Note: the PDK is modified. The flow below ran on IHP SG13G2 with a modified .lib file, in which the cells' delays, pin capacitances and power were randomly rescaled. The results are therefore not those of the original IHP SG13G2. The other PDK files (.lef, .gds, wire RC) are unchanged.

$ cat src/rtl/sd_spi_cmd_engine.sv
// sd_spi_cmd_engine: SPI-mode SD card command engine (power-up clocks, CRC7 command framing, response capture).
// Ports:
//   clk, rst_n                 system clock, asynchronous active-low reset
//   init_req                   start the power-up dummy-clock sequence (IDLE only)
//   cmd_valid/cmd_ready        command handshake; cmd_index, cmd_arg, resp_len, fast_mode latched on accept
//   resp_valid                 one-cycle completion pulse with resp_data (right-aligned) and resp_timeout
//   busy                       inverse of cmd_ready
//   sd_cclk, sd_mosi_cmd, sd_cs, sd_miso_data   SPI mode 0 card interface
module sd_spi_cmd_engine #(
   parameter int CLK_HZ        = 100000000,
   parameter int INIT_HZ       = 400000,
   parameter int FAST_HZ       = 25000000,
   parameter int TIMEOUT_BYTES = 8,
   parameter int DUMMY_CLOCKS  = 80
) (
   input  logic        clk,
   input  logic        rst_n,
   input  logic        init_req,
   input  logic        cmd_valid,
   output logic        cmd_ready,
   input  logic [5:0]  cmd_index,
   input  logic [31:0] cmd_arg,
   input  logic [2:0]  resp_len,
   input  logic        fast_mode,
   output logic        resp_valid,
   output logic [39:0] resp_data,
   output logic        resp_timeout,
   output logic        busy,
   output logic        sd_cclk,
   output logic        sd_mosi_cmd,
   input  logic        sd_miso_data,
   output logic        sd_cs
);
   typedef enum logic [2:0] {IDLE, DUMMY, SEND, WAIT_RESP, RECV, TRAIL, DONE} state_t;
   localparam logic [15:0] HP_INIT = 16'(CLK_HZ / (2 * INIT_HZ));
   localparam logic [15:0] HP_FAST = 16'(CLK_HZ / (2 * FAST_HZ));
   localparam logic [15:0] N_DUMMY = 16'(DUMMY_CLOCKS);
   localparam logic [15:0] N_TMO   = 16'(TIMEOUT_BYTES * 8);
   state_t      state_q, state_d;
   logic [15:0] div_q, div_d, cnt_q, cnt_d;
   logic        cclk_q, cclk_d, fast_q, fast_d, tmo_q, tmo_d, resp_tmo_q, resp_tmo_d;
   logic [2:0]  len_q, len_d;
   logic [55:0] sh_q, sh_d;
   logic [39:0] resp_q, resp_d;
   logic        active, tick, rise, fall;

   function automatic logic [6:0] crc7(input logic [39:0] m);
      logic [6:0] c;
      logic       fb;
      c = '0;
      for (int i = 39; i >= 0; i--) begin
         fb = m[i] ^ c[6];
         c  = {c[5:0], 1'b0} ^ (fb ? 7'h09 : 7'h00);
      end
      return c;
   endfunction

   // The divider only runs while a transfer is on the wire; an edge event toggles sd_cclk.
   assign active = !(state_q inside {IDLE, DONE});
   assign tick   = div_q == (fast_q ? HP_FAST : HP_INIT) - 16'd1;
   assign rise   = tick & ~cclk_q;
   assign fall   = tick & cclk_q;

   always_comb begin
      state_d    = state_q;
      div_d      = active ? (tick ? '0 : div_q + 16'd1) : '0;
      cclk_d     = active ? cclk_q ^ tick : 1'b0;
      cnt_d      = cnt_q;
      fast_d     = fast_q;
      len_d      = len_q;
      sh_d       = sh_q;
      tmo_d      = tmo_q;
      resp_d     = resp_q;
      resp_tmo_d = resp_tmo_q;
      case (state_q)
         IDLE: begin
            cnt_d = '0;
            if (init_req) begin
               state_d = DUMMY;
               fast_d  = fast_mode;
            end else if (cmd_valid) begin
               state_d = SEND;
               fast_d  = fast_mode;
               len_d   = (resp_len == 3'd0) ? 3'd1 : (resp_len > 3'd5) ? 3'd5 : resp_len;
               sh_d    = {8'hFF, 2'b01, cmd_index, cmd_arg, crc7({2'b01, cmd_index, cmd_arg}), 1'b1};
               tmo_d   = 1'b0;
            end
         end
         DUMMY: if (fall) begin
            cnt_d = cnt_q + 16'd1;
            if (cnt_q == N_DUMMY - 16'd1) begin
               state_d    = DONE;
               cnt_d      = '0;
               resp_tmo_d = 1'b0;
            end
         end
         SEND: if (fall) begin
            sh_d  = {sh_q[54:0], 1'b0};
            cnt_d = cnt_q + 16'd1;
            if (cnt_q == 16'd55) begin
               state_d = WAIT_RESP;
               cnt_d   = '0;
            end
         end
         // The shift register is reused for reception; the start bit seeds it with a single 0.
         WAIT_RESP: if (rise) begin
            cnt_d = cnt_q + 16'd1;
            if (!sd_miso_data) begin
               state_d = RECV;
               cnt_d   = 16'd1;
               sh_d    = '0;
            end else if (cnt_q == N_TMO - 16'd1) begin
               state_d = TRAIL;
               cnt_d   = '0;
               tmo_d   = 1'b1;
               sh_d    = '1;
            end
         end
         RECV: if (rise) begin
            sh_d  = {sh_q[54:0], sd_miso_data};
            cnt_d = cnt_q + 16'd1;
            if (cnt_q + 16'd1 == {10'd0, len_q, 3'b0}) begin
               state_d = TRAIL;
               cnt_d   = '0;
            end
         end
         // Entered right after a rising edge, so the pending falling edge is not a trail clock.
         TRAIL: begin
            cnt_d = cnt_q + {15'd0, rise};
            if (fall && cnt_q == 16'd8) begin
               state_d    = DONE;
               cnt_d      = '0;
               resp_d     = sh_q[39:0];
               resp_tmo_d = tmo_q;
            end
         end
         DONE:    state_d = IDLE;
         default: state_d = IDLE;
      endcase
   end

   always_ff @(posedge clk or negedge rst_n) begin
      if (!rst_n) begin
         state_q    <= IDLE;
         div_q      <= '0;
         cnt_q      <= '0;
         cclk_q     <= 1'b0;
         fast_q     <= 1'b0;
         len_q      <= 3'd1;
         sh_q       <= '0;
         tmo_q      <= 1'b0;
         resp_q     <= '0;
         resp_tmo_q <= 1'b0;
      end else begin
         state_q    <= state_d;
         div_q      <= div_d;
         cnt_q      <= cnt_d;
         cclk_q     <= cclk_d;
         fast_q     <= fast_d;
         len_q      <= len_d;
         sh_q       <= sh_d;
         tmo_q      <= tmo_d;
         resp_q     <= resp_d;
         resp_tmo_q <= resp_tmo_d;
      end
   end

   assign cmd_ready    = state_q == IDLE;
   assign busy         = ~cmd_ready;
   assign resp_valid   = state_q == DONE;
   assign resp_data    = resp_q;
   assign resp_timeout = resp_tmo_q;
   assign sd_cclk      = cclk_q;
   assign sd_cs        = !(state_q inside {SEND, WAIT_RESP, RECV, TRAIL});
   assign sd_mosi_cmd  = (state_q == SEND) ? sh_q[55] : 1'b1;
endmodule

$ cat config.mk
export PLATFORM = ihp-sg13g2
export DESIGN_NAME = sd_spi_cmd_engine
export DESIGN_NICKNAME = d
export VERILOG_FILES = /design/src/rtl/sd_spi_cmd_engine.sv
export SDC_FILE = /design/constraint.sdc
export NUM_CORES = 1
export LEC_CHECK = 0
export ABC_AREA = 1
export BUFFER_PORTS_ARGS = -buffer_cell sg13g2_buf_2
export CORE_MARGIN = 20
export CORE_UTILIZATION = 60
export DETAILED_ROUTE_END_ITERATION = 10
export GPL_TIMING_DRIVEN = 0
export LIB_FILES = /design/modified/sg13g2_stdcell_typ_1p20V_25C.lib
export MAX_ROUTING_LAYER = Metal4
export PLACE_DENSITY = 0.88
export SLEW_MARGIN = 25
export SYNTH_ARGS = -nofsm -noshare
export SYNTH_HDL_FRONTEND = slang
export SYNTH_SLANG_ARGS = --single-unit
$ cat constraint.sdc
create_clock -name clk -period 1.4 [get_ports clk]
set_input_delay 0.07 -clock clk [delete_from_list [all_inputs] [get_ports clk]]
set_output_delay 0.07 -clock clk [all_outputs]
set_load 0.01 [all_outputs]
$ cat ihp-sg13g2_excerpts/config.mk
# Some lines of ihp-sg13g2/config.mk
# The design's config.mk overrides what is set with ?=.
export DONT_USE_CELLS += \
sg13g2_lgcp_1 \
sg13g2_sighold \
sg13g2_slgcp_1 \
sg13g2_dfrbp_2
export CORE_MARGIN ?= 17.5
export PLACE_DENSITY ?= 0.65
export MIN_ROUTING_LAYER    ?= Metal2
export MAX_ROUTING_LAYER    ?= Metal5
$ cat ihp-sg13g2_excerpts/tech.lef
# Some lines of ihp-sg13g2/lef/sg13g2_tech.lef
LAYER Metal2
  TYPE ROUTING ;
  DIRECTION VERTICAL ;
  PITCH 0.48 ;
  WIDTH 0.20 ;
END Metal2
LAYER Metal3
  TYPE ROUTING ;
  DIRECTION HORIZONTAL ;
  PITCH 0.42 ;
  WIDTH 0.20 ;
END Metal3
LAYER Metal4
  TYPE ROUTING ;
  DIRECTION VERTICAL ;
  PITCH 0.48 ;
  WIDTH 0.20 ;
END Metal4
LAYER Metal5
  TYPE ROUTING ;
  DIRECTION HORIZONTAL ;
  PITCH 0.42 ;
  WIDTH 0.20 ;
END Metal5
# Some lines of ihp-sg13g2/lef/sg13g2_stdcell.lef
SITE CoreSite
  CLASS CORE ;
  SIZE 0.48 BY 3.78 ;
END CoreSite
$ cat ihp-sg13g2_excerpts/setRC.tcl
# Some lines of ihp-sg13g2/setRC.tcl
# kohm/um and pF/um, for estimates until the routed wires are extracted.
set_layer_rc -layer Metal2 -resistance 2.53519E-03 -capacitance 1.69121E-04
set_layer_rc -layer Metal3 -resistance 1.54329E-03 -capacitance 1.82832E-04
set_layer_rc -layer Metal4 -resistance 6.31424E-04 -capacitance 1.66454E-04
set_layer_rc -layer Metal5 -resistance 6.84051E-04 -capacitance 8.57431E-05
set_wire_rc -signal -resistance 2.07259E-03 -capacitance 1.73072E-04
set_wire_rc -clock -resistance 2.48603E-03 -capacitance 1.44812E-04
$ cat ihp-sg13g2_excerpts/modified/cells.lib
/* modified .lib: these are not the original PDK's values */
/* An excerpt, not the whole library; the values are the modified ones that the flow read. It holds,
   for a selection of cell families, the type with the most total area after synthesis of run 1.
   Some cells of the worst setup path after synthesis of run 1 are included. Delay tables are given
   for some arcs of that path, cut to the rows and columns near its slews and loads. Where several
   tables fit an arc's edges, the slowest sets its delay; tables that set no delay on this path are
   left out. The other tables are samples, cut to their first index points. Other cells, attributes
   and tables are omitted. */
/* /design/modified/sg13g2_stdcell_typ_1p20V_25C.lib (modified) */
library (sg13g2_stdcell_typ_1p20V_25C) {
  delay_model : table_lookup;
  capacitive_load_unit (1,pf);
  leakage_power_unit : "1pW";
  time_unit : "1ns";
  voltage_unit : "1V";
  nom_voltage : 1.2;
  power_lut_template (POWER_7x7ds1) {
    variable_1 : input_transition_time;
    variable_2 : total_output_net_capacitance;
  }
  lu_table_template (TIMING_DELAY_7x7ds1) {
    variable_1 : input_net_transition;
    variable_2 : total_output_net_capacitance;
  }
  power_lut_template (passive_POWER_7x1ds1) {
    variable_1 : input_transition_time;
  }
  cell (sg13g2_a21oi_1) {
    area : 9.072;
    cell_leakage_power : 164.847;
    pin (Y) {
      direction : "output";
      function : "!((A1*A2)+B1)";
    }
    pin (A1) {
      direction : "input";
      capacitance : 0.00295364;
    }
    pin (A2) {
      direction : "input";
      capacitance : 0.0029885;
    }
    pin (B1) {
      direction : "input";
      capacitance : 0.00282072;
    }
  }
  cell (sg13g2_a21oi_2) {
    area : 14.5152;
    pin (Y) {
      direction : "output";
      function : "!((A1*A2)+B1)";
      timing () {
        related_pin : "A1";
        timing_sense : negative_unate;
        timing_type : combinational;
        cell_rise (TIMING_DELAY_7x7ds1) {
          index_1 ("0.0186, 0.0966, 0.174");
          index_2 ("0.001, 0.0468, 0.078");
          values ( \
            "0.0221984, 0.0928304, 0.139881", \
            "0.0349949, 0.109664, 0.156954", \
            "0.0417246, 0.123771, 0.171656" \
          );
        }
      }
    }
    pin (A1) {
      direction : "input";
      capacitance : 0.00569678;
    }
    pin (A2) {
      direction : "input";
      capacitance : 0.00595867;
    }
    pin (B1) {
      direction : "input";
      capacitance : 0.00552731;
    }
  }
  cell (sg13g2_and3_1) {
    area : 12.7008;
    cell_leakage_power : 285.991;
    pin (X) {
      direction : "output";
      function : "(A*B*C)";
      timing () {
        related_pin : "A";
        timing_sense : positive_unate;
        timing_type : combinational;
        cell_rise (TIMING_DELAY_7x7ds1) {
          index_1 ("0.0186, 0.0966");
          index_2 ("0.001, 0.0234");
          values ( \
            "0.0494452, 0.0910294", \
            "0.066935, 0.1088" \
          );
        }
      }
    }
    pin (A) {
      direction : "input";
      capacitance : 0.00273858;
    }
    pin (B) {
      direction : "input";
      capacitance : 0.00271556;
    }
    pin (C) {
      direction : "input";
      capacitance : 0.00272428;
    }
  }
  cell (sg13g2_buf_1) {
    area : 7.2576;
    cell_leakage_power : 207.396;
    pin (X) {
      direction : "output";
      function : "A";
    }
    pin (A) {
      direction : "input";
      capacitance : 0.00185598;
    }
  }
  cell (sg13g2_buf_16) {
    area : 45.36;
    pin (X) {
      direction : "output";
      function : "A";
      timing () {
        related_pin : "A";
        timing_sense : positive_unate;
        timing_type : combinational;
        cell_fall (TIMING_DELAY_7x7ds1) {
          index_1 ("0.0186, 0.0966");
          index_2 ("0.001, 0.3744");
          values ( \
            "0.0397674, 0.0816228", \
            "0.0630989, 0.105769" \
          );
        }
      }
    }
    pin (A) {
      direction : "input";
      capacitance : 0.0139809;
    }
  }
  cell (sg13g2_dfrbpq_1) {
    area : 48.9888;
    cell_leakage_power : 1194.61;
    pin (Q) {
      direction : "output";
      function : "IQ";
      timing () {
        related_pin : "CLK";
        timing_sense : non_unate;
        timing_type : rising_edge;
        cell_rise (TIMING_DELAY_7x7ds1) {
          index_1 ("0.0186, 0.0966");
          index_2 ("0.001, 0.0234");
          values ( \
            "0.0828454, 0.117425", \
            "0.102758, 0.137642" \
          );
        }
      }
    }
    pin (CLK) {
      direction : "input";
      capacitance : 0.00265889;
      internal_power () {
        rise_power (passive_POWER_7x1ds1) {
          index_1 ("0.0186, 0.0966, 0.174");
          values ( \
            "0.0148027, 0.0142851, 0.0143204" \
          );
        }
      }
    }
    pin (D) {
      direction : "input";
      capacitance : 0.00136284;
    }
    pin (RESET_B) {
      direction : "input";
      capacitance : 0.00488319;
    }
    ff (IQ,IQN) {
      clear : "RESET_B'";
      clocked_on : "CLK";
      next_state : "D";
    }
  }
  cell (sg13g2_inv_1) {
    area : 5.4432;
    cell_leakage_power : 123.486;
    pin (Y) {
      direction : "output";
      function : "!(A)";
    }
    pin (A) {
      direction : "input";
      capacitance : 0.00298215;
    }
  }
  cell (sg13g2_inv_2) {
    area : 7.2576;
    pin (Y) {
      direction : "output";
      function : "!(A)";
      timing () {
        related_pin : "A";
        timing_sense : negative_unate;
        timing_type : combinational;
        cell_fall (TIMING_DELAY_7x7ds1) {
          index_1 ("0.0186, 0.0966");
          index_2 ("0.001, 0.0468");
          values ( \
            "0.0115929, 0.0480168", \
            "0.0229261, 0.0785568" \
          );
        }
      }
    }
    pin (A) {
      direction : "input";
      capacitance : 0.00590188;
    }
  }
  cell (sg13g2_mux2_1) {
    area : 18.144;
    cell_leakage_power : 549.336;
    pin (X) {
      direction : "output";
      function : "(!S*A0)+(S*A1)";
      timing () {
        related_pin : "A0";
        timing_sense : positive_unate;
        timing_type : combinational;
        cell_rise (TIMING_DELAY_7x7ds1) {
          index_1 ("0.0186, 0.0966, 0.174");
          index_2 ("0.001, 0.0234, 0.039");
          values ( \
            "0.0645429, 0.122237, 0.158501", \
            "0.0935559, 0.151521, 0.187865", \
            "0.113299, 0.171994, 0.208454" \
          );
        }
      }
    }
    pin (A0) {
      direction : "input";
      capacitance : 0.00208541;
    }
    pin (A1) {
      direction : "input";
      capacitance : 0.00216346;
    }
    pin (S) {
      direction : "input";
      capacitance : 0.00378773;
    }
  }
  cell (sg13g2_nand2_1) {
    area : 7.2576;
    cell_leakage_power : 164.116;
    pin (Y) {
      direction : "output";
      function : "!(A*B)";
      internal_power () {
        related_pin : "B";
        rise_power (POWER_7x7ds1) {
          index_1 ("0.0186, 0.0966");
          index_2 ("0.001, 0.0234");
          values ( \
            "0.00289641, 0.00311548", \
            "0.00266989, 0.00291335" \
          );
        }
      }
    }
    pin (A) {
      direction : "input";
      capacitance : 0.00265506;
    }
    pin (B) {
      direction : "input";
      capacitance : 0.00273987;
    }
  }
  cell (sg13g2_nand2_2) {
    area : 10.8864;
    pin (Y) {
      direction : "output";
      function : "!(A*B)";
      timing () {
        related_pin : "B";
        timing_sense : negative_unate;
        timing_type : combinational;
        cell_rise (TIMING_DELAY_7x7ds1) {
          index_1 ("0.0186, 0.0966");
          index_2 ("0.001, 0.0468");
          values ( \
            "0.0147676, 0.0541948", \
            "0.0292636, 0.0801024" \
          );
        }
      }
    }
    pin (A) {
      direction : "input";
      capacitance : 0.00514429;
    }
    pin (B) {
      direction : "input";
      capacitance : 0.00525608;
    }
  }
  cell (sg13g2_nor2_1) {
    area : 7.2576;
    cell_leakage_power : 136.824;
    pin (Y) {
      direction : "output";
      function : "!(A+B)";
      timing () {
        related_pin : "A";
        timing_sense : negative_unate;
        timing_type : combinational;
        cell_rise (TIMING_DELAY_7x7ds1) {
          index_1 ("0.0186, 0.0966");
          index_2 ("0.001, 0.0234");
          values ( \
            "0.0381726, 0.157354", \
            "0.0597056, 0.185676" \
          );
        }
      }
    }
    pin (A) {
      direction : "input";
      capacitance : 0.00243254;
    }
    pin (B) {
      direction : "input";
      capacitance : 0.00233525;
    }
  }
  cell (sg13g2_o21ai_1) {
    area : 9.072;
    cell_leakage_power : 154.501;
    pin (Y) {
      direction : "output";
      function : "!((A1+A2)*B1)";
      timing () {
        related_pin : "A1";
        timing_sense : negative_unate;
        timing_type : combinational;
        cell_rise (TIMING_DELAY_7x7ds1) {
          index_1 ("0.0186, 0.0966, 0.174");
          index_2 ("0.001, 0.0234, 0.039");
          values ( \
            "0.0387681, 0.129704, 0.191971", \
            "0.055302, 0.148499, 0.21093", \
            "0.0660527, 0.164584, 0.227243" \
          );
        }
      }
      internal_power () {
        related_pin : "B1";
        rise_power (POWER_7x7ds1) {
          index_1 ("0.0186, 0.0966");
          index_2 ("0.001, 0.0234, 0.039");
          values ( \
            "0.00257195, 0.00335189, 0.00334031", \
            "0.00233903, 0.00299344, 0.00305262" \
          );
        }
      }
    }
    pin (A1) {
      direction : "input";
      capacitance : 0.00293325;
    }
    pin (A2) {
      direction : "input";
      capacitance : 0.00290632;
    }
    pin (B1) {
      direction : "input";
      capacitance : 0.00279238;
    }
  }
  cell (sg13g2_xnor2_1) {
    area : 14.5152;
    cell_leakage_power : 461.598;
    pin (Y) {
      direction : "output";
      function : "!(A^B)";
    }
    pin (A) {
      direction : "input";
      capacitance : 0.00539692;
    }
    pin (B) {
      direction : "input";
      capacitance : 0.00488478;
    }
  }
  cell (sg13g2_xor2_1) {
    area : 14.5152;
    pin (X) {
      direction : "output";
      function : "(A^B)";
      timing () {
        related_pin : "A";
        timing_sense : positive_unate;
        timing_type : combinational;
        when : "!B";
        cell_rise (TIMING_DELAY_7x7ds1) {
          index_1 ("0.0186, 0.0966, 0.174");
          index_2 ("0.001, 0.0234");
          values ( \
            "0.0452563, 0.129553", \
            "0.0684823, 0.152352", \
            "0.0841756, 0.167647" \
          );
        }
      }
    }
    pin (A) {
      direction : "input";
      capacitance : 0.00551546;
    }
    pin (B) {
      direction : "input";
      capacitance : 0.00493019;
    }
  }
}
# results with the modified .lib
Yosys cells after proc, flatten, opt, wreduce, memory -nomap -nowiden
Cells that the tools add are included.
{"block": "classes", "n_lt_le_gt_ge": 1, "n_eq_ne": 26, "n_mux": 89, "n_reduce_logical": 19, "n_addsub": 4, "n_bitwise": 81}
{"op": "$mux W56", "count": 7}
{"op": "$xor A7 B4 Y7", "count": 36}
{"op": "$pmux W56 S4", "count": 1}
{"op": "$mux W16", "count": 12}
{"op": "$mux W4", "count": 38}
{"op": "$pmux W16 S6", "count": 1}
{"op": "$mux W3", "count": 14}
{"op": "$xor A1 B1 Y1", "count": 36}
{"op": "$add A16 B1 Y16 const B", "count": 2}
{"op": "$eq A16 B6 Y1 const B", "count": 2}
{"op": "$ne A2 B2 Y1 const B", "count": 12}
{"op": "$pmux W3 S6", "count": 1}
{"op": "$add A16 B1 Y16", "count": 1}
{"op": "$eq A16 B16 Y1", "count": 1}
{"op": "$eq A16 B4 Y1 const B", "count": 1}
{"op": "$eq A16 B6 Y1", "count": 1}
{"op": "$eq A16 B7 Y1 const B", "count": 1}
{"op": "$mux W1", "count": 12}
{"op": "$reduce_and A10 Y1", "count": 1}
{"op": "$eq A3 B3 Y1 const B", "count": 3}
{"op": "$reduce_bool A2 Y1", "count": 4}
{"op": "$reduce_bool A4 Y1", "count": 2}
{"op": "$sub A7 B1 Y8 const B", "count": 1}
{"op": "$mux W7", "count": 1}
{"op": "20 further kinds", "count": 29}
{"block": "word_totals", "ff_bits": 138, "output_inout_bits": 47, "in_bits": 47, "word_cells": 230}

Depth between registers and ports, before layout
Gate-level depths: netlist of run 1.
{"block": "depth", "ltp_word": 112, "depth_mapped": 25, "mapped_depth_nobuf": 24}

Least setup slack after synthesis of run 1
OpenSTA, ideal clock, no wires.
{"block": "synth_path", "path_kind": "input -> register", "startpoint": "in cmd_index[3]", "endpoint": "reg sh_q[6]", "slack_ns": 0.444, "required_ns": 1.339, "path_buffers": 1, "cell_stages": 15, "arrival_ns": 0.896, "setup_ns": 0.061, "path_cell_list": "buf_16 xnor2_1 xnor2_1 nand2_2 nand2_2 xnor2_1 xnor2_1 xnor2_1 xnor2_1 xnor2_1 xor2_1 inv_2 nand2_1 nand2_2 a21oi_2"}
{"block": "synth_via", "elab_chain_cells": 53, "elab_cells_between_ends": 77, "cone_classes": "mux (22); bitwise (55)"}
{"item": "from (decl)", "line_no": "21", "rtl": "input logic [5:0] cmd_index,"}
{"item": "$xor A1 B1 Y1 *", "line_no": "52", "rtl": "fb = m[i] ^ c[6];"}
{"item": "$mux W4 *", "line_no": "53", "rtl": "c = {c[5:0], 1'b0} ^ (fb ? 7'h09 : 7'h00);"}
{"item": "$xor A7 B4 Y7 * (4 in series)", "line_no": "53"}
{"item": "$xor A1 B1 Y1 / $xor A7 B4 Y7 (equally long branches)", "line_no": "52, 53"}
{"item": "$mux W4 / $xor A7 B4 Y7 (equally long branches)", "line_no": "53"}
{"item": "$xor A7 B4 Y7 * (4 in series)", "line_no": "53"}
{"item": "$xor A1 B1 Y1 / $xor A7 B4 Y7 (equally long branches)", "line_no": "52, 53"}
{"item": "$mux W4 / $xor A7 B4 Y7 (equally long branches)", "line_no": "53"}
{"item": "(+20 left out)"}
{"item": "$mux W4 / $xor A7 B4 Y7 (equally long branches)", "line_no": "53"}
{"item": "$xor A7 B4 Y7 * (7 in series)", "line_no": "53"}
{"item": "$xor A1 B1 Y1 / $xor A7 B4 Y7 (equally long branches)", "line_no": "52, 53"}
{"item": "$mux W4 / $xor A7 B4 Y7 (equally long branches)", "line_no": "53"}
{"item": "$xor A7 B4 Y7 * (6 in series)", "line_no": "53"}
{"item": "$mux W56 *", "line_no": "81", "rtl": "end else if (cmd_valid) begin"}
{"item": "$mux W56 *", "line_no": "78", "rtl": "if (init_req) begin"}
{"item": "$pmux W56 S4 *", "line_no": "75", "rtl": "case (state_q)"}
{"item": "to (signal assigned)", "line_no": "150", "rtl": "sh_q <= '0;"}
{"item": "to (signal assigned)", "line_no": "161", "rtl": "sh_q <= sh_d;"}
{"item": "to (decl)", "line_no": "43", "rtl": "logic [55:0] sh_q, sh_d;"}
Mark *: on every way between the ends. The rest lies on a longest branch, timed or not. The select of a mux whose other input is x is not followed.
A chain may end at the register's enable or synchronous reset.

Worst setup path after layout of run 1
{"block": "layout_path", "startpoint": "reg state_q[1]", "endpoint": "reg resp_q[22], in the netlist resp_data[22]"}
{"block": "layout_via", "elab_chain_cells": 2}
{"item": "from (decl)", "line_no": "39", "rtl": "state_t state_q, state_d;"}
{"item": "from (signal assigned)", "line_no": "155", "rtl": "state_q <= state_d;"}
{"item": "$eq A3 B3 Y1", "line_no": "75"}
{"item": "$reduce_and A2 Y1 (no source line)"}
{"item": "to (signal assigned)", "line_no": "163", "rtl": "resp_q <= resp_d;"}
{"item": "to (decl)", "line_no": "44", "rtl": "logic [39:0] resp_q, resp_d;"}
Every way passes these cells.

The excerpt's cells in the synthesized netlist of run 1
{"lib_cell": "dfrbpq_1", "count": 138, "total_area_um2": 6760.5}
{"lib_cell": "nand2_1", "count": 312, "total_area_um2": 2264.4}
{"lib_cell": "o21ai_1", "count": 120, "total_area_um2": 1088.6}
{"lib_cell": "inv_1", "count": 158, "total_area_um2": 860.0}
{"lib_cell": "a21oi_1", "count": 71, "total_area_um2": 644.1}
{"lib_cell": "xnor2_1", "count": 43, "total_area_um2": 624.2}
{"lib_cell": "mux2_1", "count": 23, "total_area_um2": 417.3}
{"lib_cell": "buf_1", "count": 42, "total_area_um2": 304.8}
{"lib_cell": "xor2_1", "count": 16, "total_area_um2": 232.2}
{"lib_cell": "nor2_1", "count": 28, "total_area_um2": 203.2}
{"lib_cell": "nand2_2", "count": 14, "total_area_um2": 152.4}
{"lib_cell": "buf_16", "count": 1, "total_area_um2": 45.4}
{"lib_cell": "a21oi_2", "count": 3, "total_area_um2": 43.5}
{"lib_cell": "and3_1", "count": 2, "total_area_um2": 25.4}
{"lib_cell": "inv_2", "count": 2, "total_area_um2": 14.5}
{"lib_cell": "types not in the excerpt (17)", "count": 141, "total_area_um2": 1470.5}
{"lib_cell": "all cells", "count": 1114, "total_area_um2": 15151.1}

Slew, load and delay along the worst setup path after synthesis of run 1
OpenSTA, ideal clock, no wires.
{"block": "synth_launch", "path_kind": "input -> register", "port_arrival_ns": 0.0700}
{"lib_cell": "buf_16", "pins": "A->X", "edge_in_out": "fall->fall", "in_slew_ns": 0.0000, "load_pF": 0.0234, "cell_delay_ns": 0.0367, "out_arrival_ns": 0.1067}
{"lib_cell": "xnor2_1", "pins": "A->Y", "edge_in_out": "fall->rise", "in_slew_ns": 0.0124, "load_pF": 0.0181, "cell_delay_ns": 0.0962, "out_arrival_ns": 0.2029}
{"lib_cell": "xnor2_1", "pins": "B->Y", "edge_in_out": "rise->rise", "in_slew_ns": 0.1113, "load_pF": 0.0079, "cell_delay_ns": 0.0791, "out_arrival_ns": 0.2820}
{"lib_cell": "nand2_2", "pins": "A->Y", "edge_in_out": "rise->fall", "in_slew_ns": 0.0675, "load_pF": 0.0050, "cell_delay_ns": 0.0305, "out_arrival_ns": 0.3125}
{"lib_cell": "nand2_2", "pins": "B->Y", "edge_in_out": "fall->rise", "in_slew_ns": 0.0220, "load_pF": 0.0104, "cell_delay_ns": 0.0236, "out_arrival_ns": 0.3361}
{"lib_cell": "xnor2_1", "pins": "B->Y", "edge_in_out": "rise->rise", "in_slew_ns": 0.0210, "load_pF": 0.0098, "cell_delay_ns": 0.0633, "out_arrival_ns": 0.3994}
{"lib_cell": "xnor2_1", "pins": "B->Y", "edge_in_out": "rise->rise", "in_slew_ns": 0.0698, "load_pF": 0.0125, "cell_delay_ns": 0.0861, "out_arrival_ns": 0.4855}
{"lib_cell": "xnor2_1", "pins": "B->Y", "edge_in_out": "rise->rise", "in_slew_ns": 0.0861, "load_pF": 0.0098, "cell_delay_ns": 0.0798, "out_arrival_ns": 0.5653}
{"lib_cell": "xnor2_1", "pins": "B->Y", "edge_in_out": "rise->rise", "in_slew_ns": 0.0742, "load_pF": 0.0049, "cell_delay_ns": 0.0648, "out_arrival_ns": 0.6301}
{"lib_cell": "xnor2_1", "pins": "B->Y", "edge_in_out": "rise->rise", "in_slew_ns": 0.0496, "load_pF": 0.0117, "cell_delay_ns": 0.0777, "out_arrival_ns": 0.7078}
{"lib_cell": "xor2_1", "pins": "A->X", "edge_in_out": "rise->rise", "in_slew_ns": 0.0808, "load_pF": 0.0089, "cell_delay_ns": 0.0935, "out_arrival_ns": 0.8013}
{"lib_cell": "inv_2", "pins": "A->Y", "edge_in_out": "rise->fall", "in_slew_ns": 0.0658, "load_pF": 0.0056, "cell_delay_ns": 0.0233, "out_arrival_ns": 0.8246}
{"lib_cell": "nand2_1", "pins": "A->Y", "edge_in_out": "fall->rise", "in_slew_ns": 0.0154, "load_pF": 0.0055, "cell_delay_ns": 0.0207, "out_arrival_ns": 0.8453}
{"lib_cell": "nand2_2", "pins": "B->Y", "edge_in_out": "rise->fall", "in_slew_ns": 0.0242, "load_pF": 0.0058, "cell_delay_ns": 0.0274, "out_arrival_ns": 0.8727}
{"lib_cell": "a21oi_2", "pins": "A1->Y", "edge_in_out": "fall->rise", "in_slew_ns": 0.0199, "load_pF": 0.0014, "cell_delay_ns": 0.0230, "out_arrival_ns": 0.8956}
{"block": "synth_capture", "arrival_ns": 0.8956, "required_ns": 1.3392, "slack_ns": 0.4436}

# results with the modified .lib
==> run summary, run 1 <==
The logs give 39600 um2 for the die footprint and 0.00604 W for the reported net switching power. The required time of the critical path came out at 1530 ps. Biggest area consumer among synthesized cells: sg13g2_dfrbpq_1. The area of the multi-input gates was 7010 um2.

The internal power summed over all cells came out at 0.0169 W. The critical path contains buffers and inverters numbering 9 combined. Post-CTS setup buffer count: 0. The flow ran to the end, but the final reports show violations.

Summed over all failing endpoints, the final setup total negative slack is 0 ps. For the number of nets with antenna violations after detailed routing, the log shows 0. After synthesis, the netlist uses 32 different library cells.

At the end of the flow, the number of nets in the layout was 1370. The run gives 1 as the max-fanout violation count. For the leakage power total, the log shows 1210 nW. The kind of cell with the highest combined delay on the critical path was buffers and inverters. The tools report the sequential fraction of design power as 0.430. The number of endpoints failing setup at the final stage is 0, and the detailed-routing iteration count for the pre-antenna-repair pass is 5. Derived from the worst setup path, the maximum achievable clock frequency is 0.784 GHz. The number of antenna violations at the first check in global routing was 0; the post-route fraction of the period consumed by the critical path was 0.912. After synthesis, the largest family of logic cells by area is simple AND/OR/NAND/NOR gates. The effective utilization at floorplan is 0.617, and the area share of xor/xnor cells in the synthesized design is 0.0565. The via count normalized by instance count was 6.27. The total of fill cells in the finished design is 1054, and the maximum fanout along the worst path is 8. The run gives 0.163 as the overall fraction of global-route tracks in use. Synthesis produced a netlist with a net count of 1161. By startpoint and endpoint, the worst setup path is classified as register to register. For this floorplan the total number of well-tap instances is 0. The critical path goes through buf_1 -> inv_1 -> nand2_1 -> inv_1 -> nand2_1 -> inv_1 -> nand3_1 -> buf_1 -> buf_1 -> buf_1 -> buf_1 -> buf_1 -> o21ai_1. In the detailed route, the total length drawn on Metal4 is 3.23 mm.

The final antenna diode count was 0; the maximum vdd ir drop was 26800 uV. The number of instances in the synthesized netlist is 1114, and the clock sink count is 138. The later pin in the worst-skew pair is clocked with a latency of 200 ps. CTS built an H-tree with a depth of 5.

Counting I/O delays and the setup requirement, the final critical path takes 1280 ps. The sequential cells in the finished layout cover a total of 6760 um2. After synthesis the netlist holds a flip-flop and latch count of 138. Largest stage delay on the critical path: 120 ps. The worst min-delay path class was primary input to register.

The checks that failed: fanout limit. The relative contribution of the clock network to total power is 0.238, and the fraction of the mapped netlist area in compound gates is 0.140. The floorplan step set the die height to 199 um. For this run the aggregate overflow at the end of global routing stands at 0. Among the stages of the critical path, the cell type that occurs most often is sg13g2_buf_1. After floorplanning, the core was sized to cover 24500 um2. The first global-routing pass estimated 53.9 mm of wire. After detailed routing, the average wire length per cell comes to 25.9 um. During placement, the flow inserted port buffers numbering 88. The run gives 0 as the number of failing hold endpoints at the final stage. Setup repair after global routing left no endpoint under its margin. The total of warnings raised by yosys is 1, and the violation count after the first detailed-route iteration is 632.

The tools report the final HPWL from detailed placement as 26.2 mm. Dividing the synthesized area by the synthesized cell count gives 13.6 um2. The most used flip-flop cell after synthesis is sg13g2_dfrbpq_1. The share of total power consumed by net switching is 0.263, and the row count is 41. The tools report the share of total power in combinational logic as 0.332.

The layout cell share with drive strength beyond 1 works out to 0.131. STA classifies the critical path endpoint as a register. Entering global routing, the biggest net connects 17 pins. The slew at the pin closest to its max-slew limit is 238 ps, and the area fraction in and, or, nand and nor cells after synthesis is 0.237. The cell sitting at the root of the clock tree is a sg13g2_buf_8. Slowest stage cell on the critical path: sg13g2_buf_1. The tools report the remaining max-slew budget at the tightest pin as 0.905. For flop-to-flop paths, the worst setup slack is 120 ps. The total clock buffers created by CTS was 49; the total length of routed Metal3 wires was 14.0 mm. Counting along the longest clock path gives a buffer depth of 3.

TritonCTS built the clock tree. The die boundary width is 199 um, and the number of top-level pins is 94. STA classifies the critical path startpoint as a register. After detailed routing, the number of remaining DRC violations is 0. The logs give 0 for the total count of max-transition violations in the final report and 3.82 ps for the worst clock skew. The routed layout has 8351 vias. For the worst setup path, the data arrival time is 1410 ps. The wire length on Metal2 came out at 17.2 mm. By area the synthesized netlist is led by sg13g2_dfrbpq_1 (45%), sg13g2_nand2_1 (15%), sg13g2_o21ai_1 (7.2%).

For the area of the mapped netlist, the log shows 15200 um2. Wires add up to 34.4 mm. Sequential area share after synthesis: 0.446. The power per unit of standard cell area was 1270 nW/um2; the weighted congestion reported at the end of routability-driven placement was 0.647. The fraction of synthesized area in multiplexers is 0.0275. The area fraction of the dominant cell type after synthesis was 0.446. The most common cell in the synthesized netlist is sg13g2_nand2_1. Compared with the post-synthesis result, the final layout area differs by 19.5%.

Clock-pin slew was measured on the worst setup and hold paths at 10 ps. For the via count of the first global-routing pass, the log shows 8105. Across the run, the number of max-cap violations was 0. The commonest cells after synthesis are sg13g2_nand2_1 (312), sg13g2_inv_1 (158), sg13g2_dfrbpq_1 (138).

Final hold analysis gives a worst-case slack of 15.5 ps.
-- cell usage in the layout (no fill, tap or decap), types with 2 or more instances in the layout --
master and instances:
sg13g2_a21o_1 4, sg13g2_a21oi_1 71, sg13g2_a21oi_2 3, sg13g2_a22oi_1 26, sg13g2_and3_1 2, sg13g2_buf_1 103, sg13g2_buf_16 17, sg13g2_buf_2 94
sg13g2_buf_8 37, sg13g2_dfrbpq_1 138, sg13g2_dlygate4sd3_1 9, sg13g2_inv_1 168, sg13g2_inv_2 2, sg13g2_mux2_1 23, sg13g2_nand2_1 311, sg13g2_nand2_2 15
sg13g2_nand2b_1 12, sg13g2_nand3_1 58, sg13g2_nand3b_1 3, sg13g2_nand4_1 7, sg13g2_nor2_1 28, sg13g2_nor2_2 3, sg13g2_nor3_1 5, sg13g2_nor4_1 6
sg13g2_nor4_2 2, sg13g2_o21ai_1 120, sg13g2_xnor2_1 43, sg13g2_xor2_1 16
-- flip-flops by register name, summed over array words and instances, names as in the netlist --
name          count
sd_cclk           1
len_q             3
cnt_q            16
resp_timeout      1
resp_data        40
div_q            16
tmo_q             1
sh_q             56
fast_q            1
state_q           3
-- cell families (layout without fill, tap and decap cells) --
kind of cell / Yosys count / count (layout)
and+or+nand+nor: 454 / 454
muxes: 23 / 23
AOI/OAI and AO/OA: 225 / 225
buffers and inverters: 215 / 432
xor gates and xnor gates: 59 / 59
DFF: 138 / 138
-- per-stage QoR --
step | setup WS (ps) | instance area (um2) | util | std cells | total power (W)
3_5_place_dp | 106 | 16400 | 0.668 | 1263 | 0.0171
2_1_floorplan | 444 | 15200 | - | 1114 | 0.0150
4_1_cts | 64.9 | 18100 | 0.737 | 1331 | 0.0228
5_1_grt | 18.7 | 18100 | 0.738 | 1331 | 0.0239
3_3_place_gp | 207 | 16000 | 0.650 | 1202 | 0.0164
6_report | 124 | 18100 | 0.738 | 1331 | 0.0230
-- worst reg2reg max path, delay by kind of cell, from the launching register on --
family | cells | stage delay [ps]
flip-flops | 1 | 80
AO/OA/AOI/OAI | 1 | 80
AND/OR/NAND/NOR | 3 | 260
buffers and inverters | 9 | 780
-- power groups by stage --
stage          Clock [W]  Sequential [W]  Combinational, W
2_1_floorplan          0         0.00975           0.00526
4_1_cts          0.00547         0.00986           0.00746
5_1_grt          0.00566         0.00993           0.00830
3_3_place_gp           0         0.00985           0.00659
6_report         0.00546         0.00987           0.00762
3_5_place_dp           0         0.00988           0.00723
-- routing by layer --
layer | GRT usage | part of all wire | vias to the layer above
Metal3 | 0.171 | 0.41 | 461
Metal4 | 0.0104 | 0.094 | 0
Metal2 | 0.304 | 0.50 | 3775
Metal1 | - | - | 4115
Metal5 | - | 0 | -
-- cell type report --
| cell class | count | share of cell area |
|---|---|---|
| multi-input combinational | 761 | 0.387 |
| sequential | 138 | 0.373 |
| clock buffer | 49 | 0.0830 |
| timing repair buffer | 158 | 0.0766 |
| inverter | 161 | 0.0489 |
| buffer | 54 | 0.0283 |
| clock inverter | 10 | 0.00301 |
-- worst paths after layout --
check,end,cells after the start,from
max in group asynchronous,resp_data[14],5,rst_n
worst max register to register,resp_data[22],13,state_q[1]
worst min register to register,resp_data[36],2,resp_data[36]
min in group asynchronous,div_q[9],2,rst_n
worst max-delay path,resp_data[22],13,state_q[1]
worst min-delay path,sh_q[0],3,sd_miso_data
-- what timing repair did --
item                                   in CTS  in global routing
resized for setup                           0                  2
hold buffers                                9                  0
setup endpoints to repair                   0                 44
endpoints found under the hold margin       9                  0
(Power assumes the default switching activity.)
==> run 2: changes to the inputs <==
Settings changed: CORE_UTILIZATION 60 to 50, PLACE_DENSITY 0.88 to 0.76.
# results with the modified .lib
==> run 2 against run 1 <==
Net effect:
- the flow still finishes with violations (fanout limit)
- combinational power down 2%
- first-iteration DRC count is 36% lower
- global-route usage down 2.6 points
- sequential power about the same
- sequential share of layout area decreased by 0.17 points
- design area increased by 0.46%
- cell count rose by 0.38%
- count of clock-buffer cells in the layout unchanged
- critical path depth rose by 5
==> run summary, run 2 (synthesis gave the netlist of run 1 again) <==
Setup repair after global routing left no endpoint under its margin. For the maximum vdd ir drop, the log shows 24300 uV (was 26800 uV). The run gives 49 (unchanged) as the total clock buffers created by CTS. The run gives 16400 um2 (unchanged) as the placement-stage cell area. For the remaining max-slew budget at the tightest pin, the log shows 0.904 (was 0.905). The tools report the number of endpoints failing setup at the final stage as 0 (unchanged). The slowest stage cell on the critical path is sg13g2_nor4_2 (was sg13g2_buf_1). For the pin count of the biggest net entering global routing, the log shows 17 (unchanged). For the buffer levels on the longest clock path, the log shows 3 (unchanged).

The number of well taps is 0 (unchanged), and the setup slack of the worst register-to-register path is 150 ps (was 120 ps). The flow ran to the end, but the final reports show violations. Endpoint class of the critical path: a register (unchanged). The post-CTS clock slew at the launch and capture registers of the worst setup and hold paths is 20 ps (was 10 ps), and the later-pin clock latency in the skew report is 200 ps (about the same). Commonest cells after routing, fill and taps aside: sg13g2_nand2_1 (311), sg13g2_inv_1 (168), sg13g2_dfrbpq_1 (138) (unchanged).

The power per unit of standard cell area was 1250 nW/um2 (was 1270 nW/um2); the die boundary width was 214 um (was 199 um). The worst clock skew came out at 4.81 ps (was 3.82 ps). The run gives 0 (unchanged) as the number of failing hold endpoints at the final stage. The register with the most flip-flops was sh_q (unchanged).

The post-synthesis to final-layout area growth came out at 20.1% (was 19.5%). The capturing element of the worst setup path was sh_q[41] (was resp_data[22]). The maximum fanout along the worst path was 8 (unchanged); the final antenna diode count was 0 (unchanged). The number of cells on the critical path was 18 (was 13). Violations in the final reports: fanout limit (unchanged). The kind of cell with the highest combined delay on the critical path is buffers and inverters (unchanged). The flip-flop count of the largest register, all copies and words added was 56 (unchanged); the post-route fraction of the period consumed by the critical path was 0.893 (was 0.912).

TritonCTS built the clock tree. The run gives 52.2 mm (was 53.9 mm) as the global-route wire length before repair. The layout cell share with drive strength beyond 1 works out to 0.132 (was 0.131). The buffering stage count on the worst path with inverters included was 9 (unchanged). Total count of max-transition violations in the final report: 0 (unchanged). The effective utilization at floorplan came out at 0.513 (was 0.617).

The tools report the endpoint of the lowest-slack register-to-register path as sh_q[41] (was resp_data[22]). The detailed-route wire length per cell was 25.0 um (was 25.9 um); the count of unresolved DRC violations after routing was 0 (unchanged). The highest attainable clock frequency is 0.799 GHz (was 0.784 GHz). The most frequent standard cell in the layout excluding fill and tap cells was sg13g2_nand2_1 (unchanged).

The category of the critical setup timing path is register to register (unchanged). The via count of the first global-routing pass was 8010 (was 8105); the max-fanout violation count was 1 (unchanged). For the row count, the log shows 45 (was 41). The clock sink count was 138 (unchanged). The largest stage delay on the critical path was 140 ps (was 120 ps). The launching instance or port of the critical path was div_q[1] (was state_q[1]).

The weighted congestion reported at the end of routability-driven placement came out at 0.663 (was 0.647). The slew at the pin closest to its max-slew limit was 240 ps (was 238 ps). The wire length reported by the detailed router was 33.4 mm (was 34.4 mm).

Cell breakdown of the critical path: nor4_2 -> nand3_1 -> inv_1 -> nand4_1 -> inv_1 -> nand2_1 -> nand2_1 -> nand2_1 -> inv_1 -> nand2_1 -> buf_1 -> inv_4 -> buf_1 -> nand2_1 -> inv_2 -> buf_2 -> buf_1 -> a22oi_1 (was buf_1 -> inv_1 -> nand2_1 -> inv_1 -> nand2_1 -> inv_1 -> nand3_1 -> buf_1 -> buf_1 -> buf_1 -> buf_1 -> buf_1 -> o21ai_1). The kind of start point of the critical path is a register (unchanged). The reg-to-reg startpoint was div_q[1] (was state_q[1]). The count of H-tree levels built during CTS is 5 (unchanged), and the final critical-path required period is 1250 ps (was 1280 ps). The total negative slack for setup checks is 0 ps (unchanged), and the routed via count is 8060 (was 8351). The via count normalized by instance count works out to 6.03 (was 6.27).

The logs give 403 (was 632) for the violation count after the first detailed-route iteration and 1540 ps (was 1530 ps) for the required time of the critical path. Number of nets with antenna violations after detailed routing: 0 (unchanged). The most used cell along the critical path was sg13g2_nand2_1 (was sg13g2_buf_1). The tools report the number of maximum-capacitance constraint violations as 0 (unchanged).

The number of nets in the layout is 1375 (was 1370). The worst min-delay path class is primary input to register (unchanged). The detailed-routing iteration count for the pre-antenna-repair pass was 5 (unchanged); the worst reg-to-reg path cell count was 18 (was 13). The run gives 45800 um2 (was 39600 um2) as the die footprint. The vertical die dimension is 214 um (was 199 um), and the total power of the final layout is 0.0228 W (was 0.0230 W).

The cell chosen for the clock root was sg13g2_buf_8 (unchanged). Overall fraction of global-route tracks in use: 0.137 (was 0.163). The run gives 26.0 mm (was 26.2 mm) as the final HPWL from detailed placement. The final global-route overflow total was 0 (unchanged); the total of buffers placed on input and output ports was 88 (unchanged). The leakage power total is 1930 nW (was 1210 nW), and the area of the placeable core is 29600 um2 (was 24500 um2). The data arrival time of the critical path is 1390 ps (was 1410 ps), and the cell area after layout is 18200 um2 (was 18100 um2). Number of antenna violations at the first check in global routing: 0 (unchanged).

The number of top-level pins came out at 94 (unchanged).
## run 2: cell types whose count changed in the layout (fill, tap and decap cells not counted), sizes merged
| cell | before | now |
|---|---|---|
| dlygate4sd3 | 9 | 14 |
## run 2: tightest hold or removal path, cell delays in order
cell,delay [ps]
sg13g2_buf_2,50
sg13g2_nand2_1,20
sg13g2_a21o_1,50
sg13g2_o21ai_1,20
## run 2: area by class of cell
class / count / area, um2
Sequential cell: 138 / 6760
Fill cell: 1510 / 11400
Inverter: 161 / 885
Multi-Input combinational cell: 761 / 7010
Buffer: 54 / 515
Clock buffer: 49 / 1500
Clock inverter: 10 / 54.4
Timing Repair Buffer: 163 / 1470
## run 2: worst min path at each step
stage               cells past startpoint      endpoint    startpoint  slack [ps]
CTS                                     4      sh_q[17]    cmd_arg[9]           6
global route                            4      sh_q[17]    cmd_arg[9]          10
detailed placement                      2  resp_data[1]  resp_data[1]         140
finish                                  4      sh_q[17]    cmd_arg[9]          20
floorplan                               0      cnt_q[0]         rst_n         120
global placement                        2  resp_data[3]  resp_data[3]         140
## run 2: repair_timing
| item | 4_1_cts | 5_1_grt |
|---|---|---|
| setup endpoints to repair | 0 | 36 |
| resized for setup | 0 | 3 |
| setup buffers | 0 | 0 |
| hold endpoints to repair | 13 | 0 |
| hold buffers | 14 | 0 |
## run 2: routing by layer
layer   routed length (um)  global-route usage  up-vias
Metal1                   -                   -     4126
Metal2               17600               0.255     3677
Metal3               14300               0.151      257
Metal4                1550                   0        0
Metal5                   0                   -        -
## run 2: stage by stage
step	hold WS [ps]	cells	worst slack (ps)	utilization
floorplan	121	1114	444	-
global placement	143	1202	183	0.540
detailed placement	144	1263	71.7	0.555
CTS	6.32	1336	56.4	0.615
global route	13.3	1336	38.6	0.616
finish	22.1	1336	149	0.616
## run 2: report_power, final
group / internal (W) / switching, W
registers: 0.00947 / 0.000376
clock network: 0.00414 / 0.00135
logic: 0.00331 / 0.00413
==> run 3: changes to the inputs <==
==> constraint.sdc (replaced) <==
create_clock -name clk -period 1.4 [get_ports clk]
set_input_delay 0.28 -clock clk [delete_from_list [all_inputs] [get_ports clk]]
set_output_delay 0.28 -clock clk [all_outputs]
set_load 0.01 [all_outputs]
# results with the modified .lib
==> run 3 against run 2 <==
Net effect:
- largest cell class unchanged
- clock power about the same
- highest routed layer unchanged
- global-route usage decreased by 0.059 points
- register-to-register slack about the same
- sequential cell count is the same
- first-iteration DRC count up 2.7%
- non-clock buffer count decreased by 14
- total power shrank 0.18%
- sequential power barely moved
- the run still ends with fanout limit unresolved
- critical path type unchanged
==> run summary, run 3 (synthesis gave the netlist of run 1 again) <==
The buffer levels on the longest clock path was 3 (unchanged). The pin count of the biggest net entering global routing is 17 (unchanged), and the largest stage delay on the critical path is 140 ps (about the same). Violations in the final reports: fanout limit (unchanged). The most frequent standard cell in the layout excluding fill and tap cells was sg13g2_nand2_1 (unchanged). The cell chosen for the clock root was sg13g2_buf_8 (unchanged). The logs give 14.2 mm (was 14.3 mm) for the total length of routed Metal3 wires and 1530 ps (was 1540 ps) for the required time of the critical path. The run gives 1.53 mm (was 1.55 mm) as the total length of routed Metal4 wires.

Number of endpoints failing setup at the final stage: 0 (unchanged). The number of gates resized after CTS is 0 (unchanged), and the detailed-route wire length per cell is 25.1 um (was 25.0 um). The slowest stage cell on the critical path was sg13g2_nor4_2 (unchanged).

The flip-flop count of the largest register, all copies and words added was 56 (unchanged). The end-of-flow core utilization is 0.608 (was 0.616). Most used cell along the critical path: sg13g2_nand2_1 (unchanged).

Commonest cells after routing, fill and taps aside: sg13g2_nand2_1 (311), sg13g2_inv_1 (168), sg13g2_dfrbpq_1 (138) (unchanged). The overall fraction of global-route tracks in use was 0.136 (was 0.137). For the via count of the first global-routing pass, the log shows 7949 (was 8010). The count of unresolved DRC violations after routing was 0 (unchanged). The kind of cell with the highest combined delay on the critical path was buffers and inverters (unchanged). The tools report the maximum vdd ir drop as 24200 uV (was 24300 uV). For the number of failing hold endpoints at the final stage, the log shows 0 (unchanged). Cell breakdown of the critical path: nor4_2 -> nand3_1 -> inv_1 -> nand4_1 -> inv_1 -> nand2_1 -> nand2_1 -> nand2_1 -> inv_1 -> nand2_1 -> buf_1 -> inv_4 -> buf_1 -> nand2_1 -> inv_2 -> buf_2 -> buf_1 -> a22oi_1 (unchanged). The effective utilization at floorplan was 0.513 (unchanged); the layout cell share with drive strength beyond 1 was 0.134 (was 0.132).

The run gives 0 (unchanged) as the post-CTS setup buffer count. The number of top-level pins was 94 (unchanged); the post-route fraction of the period consumed by the critical path was 0.894 (was 0.893). Final critical-path required period: 1250 ps (about the same). The maximum fanout along the worst path is 8 (unchanged).

The number of well taps was 0 (unchanged). For the worst clock skew, the log shows 4.79 ps (was 4.81 ps). For the final HPWL from detailed placement, the log shows 26.0 mm (unchanged).

Number of antenna violations at the first check in global routing: 0 (unchanged). Setup repair after global routing left no endpoint under its margin. Power per unit of standard cell area: 1270 nW/um2 (was 1250 nW/um2). The data arrival time of the critical path is 1390 ps (about the same). The run finished, with violations left. The later-pin clock latency in the skew report was 200 ps (about the same); the max-fanout violation count was 1 (unchanged). The post-synthesis to final-layout area growth was 18.6% (was 20.1%). The tools report the count of H-tree levels built during CTS as 5 (unchanged).

TritonCTS built the clock tree. The detailed-routing iteration count for the pre-antenna-repair pass was 4 (was 5). The post-CTS clock slew at the launch and capture registers of the worst setup and hold paths works out to 10 ps (was 20 ps). The hold-fix buffer count after cts is 0 (was 14). The remaining max-slew budget at the tightest pin was 0.903 (was 0.904). The highest attainable clock frequency was 0.799 GHz (about the same); the via count normalized by instance count was 6.04 (was 6.03). The final cell count without fillers is 1322 (was 1336), and the number of maximum-capacitance constraint violations is 0 (unchanged). The total of fill cells in the finished design came out at 1531 (was 1510). The run gives 0 (unchanged) as the total count of max-transition violations in the final report. The top routing layer in use was Metal4 (unchanged).

For the count of placed standard cells including taps, the log shows 1263 (unchanged). The total clock buffers created by CTS is 49 (unchanged), and the buffering stage count on the worst path with inverters included is 9 (unchanged). The tools report the routed via count as 7981 (was 8060).

The category of the critical setup timing path was register to register (unchanged). The slew at the pin closest to its max-slew limit is 244 ps (was 240 ps), and the final global-route overflow total is 0 (unchanged). Die boundary width: 214 um (unchanged). The tools report the cell area after layout as 18000 um2 (was 18200 um2).

The violation count after the first detailed-route iteration was 414 (was 403). The wire length reported by the detailed router was 33.2 mm (was 33.4 mm); the wire length on Metal2 was 17.5 mm (was 17.6 mm). The leakage power total was 1950 nW (was 1930 nW); the area of the placeable core was 29600 um2 (unchanged). The number of nets in the layout was 1361 (was 1375).

The vertical die dimension is 214 um (unchanged), and the weighted congestion reported at the end of routability-driven placement is 0.663 (unchanged). The tools report the final hold slack as 146 ps (was 22.1 ps). The die footprint is 45800 um2 (unchanged). Total of buffers placed on input and output ports: 88 (unchanged).

The tools report the endpoint class of the critical path as a register (unchanged). The global-route wire length before repair is 51.8 mm (was 52.2 mm), and the clock sink count is 138 (unchanged). Register with the most flip-flops: sh_q (unchanged).

The number of nets with antenna violations after detailed routing was 0 (unchanged); the final antenna diode count was 0 (unchanged). The tools report the row count as 45 (unchanged). Kind of start point of the critical path: a register (unchanged). The placement-stage cell area came out at 16400 um2 (unchanged). The worst min-delay path class is register to register (was primary input to register).
run 3: cell types whose count changed in the layout (fill, tap and decap cells not counted):
cell	delta
sg13g2_buf_1	-1
sg13g2_buf_2	+1
sg13g2_dlygate4sd3_1	-14
run 3: path summary, 6_finish.rpt:
path                               from           end  slack [ps]  depth (start not counted)
setup / recovery               div_q[1]      sh_q[44]         150                         18
hold / removal             resp_data[5]  resp_data[5]         150                          2
setup reg to reg               div_q[1]      sh_q[44]         150                         18
hold reg to reg            resp_data[5]  resp_data[5]         150                          2
max in group asynchronous         rst_n       sh_q[1]         620                          5
min in group asynchronous         rst_n      div_q[6]         330                          2
run 3: worst min-delay path, delay by kind of cell (launching register included):
family / cells / cell delay, ps
DFF: 1 / 90
and+or+nand+nor: 1 / 20
AOI/OAI and AO/OA: 1 / 20
run 3: per-layer routing:
metal	vias up	GRT usage
Metal5	-	-
Metal4	0	0.000779
Metal3	244	0.150
Metal2	3639	0.253
Metal1	4098	-
run 3: per-stage QoR:
stage          power [W]  setup TNS, ps  setup WS, ps
2_1_floorplan     0.0150              0           234
3_3_place_gp      0.0165           -819         -26.8
3_5_place_dp      0.0171              0          34.8
4_1_cts           0.0227              0          56.4
5_1_grt           0.0238              0          31.3
6_report          0.0227              0           148
run 3: layout make-up:
type	count	area (um2)	area share
multi-input cells	761	7010	0.390
flip-flops and latches	138	6760	0.376
clock buffers	49	1500	0.0837
repair buffers	149	1240	0.0692
inverters	161	885	0.0493
plain buffers	54	515	0.0287
clock inverters	10	54.4	0.00303
run 3: power by group:
part | internal (W) | switching (W)
sequential | 0.00947 | 0.000372
clock | 0.00414 | 0.00135
combinational | 0.00329 | 0.00411
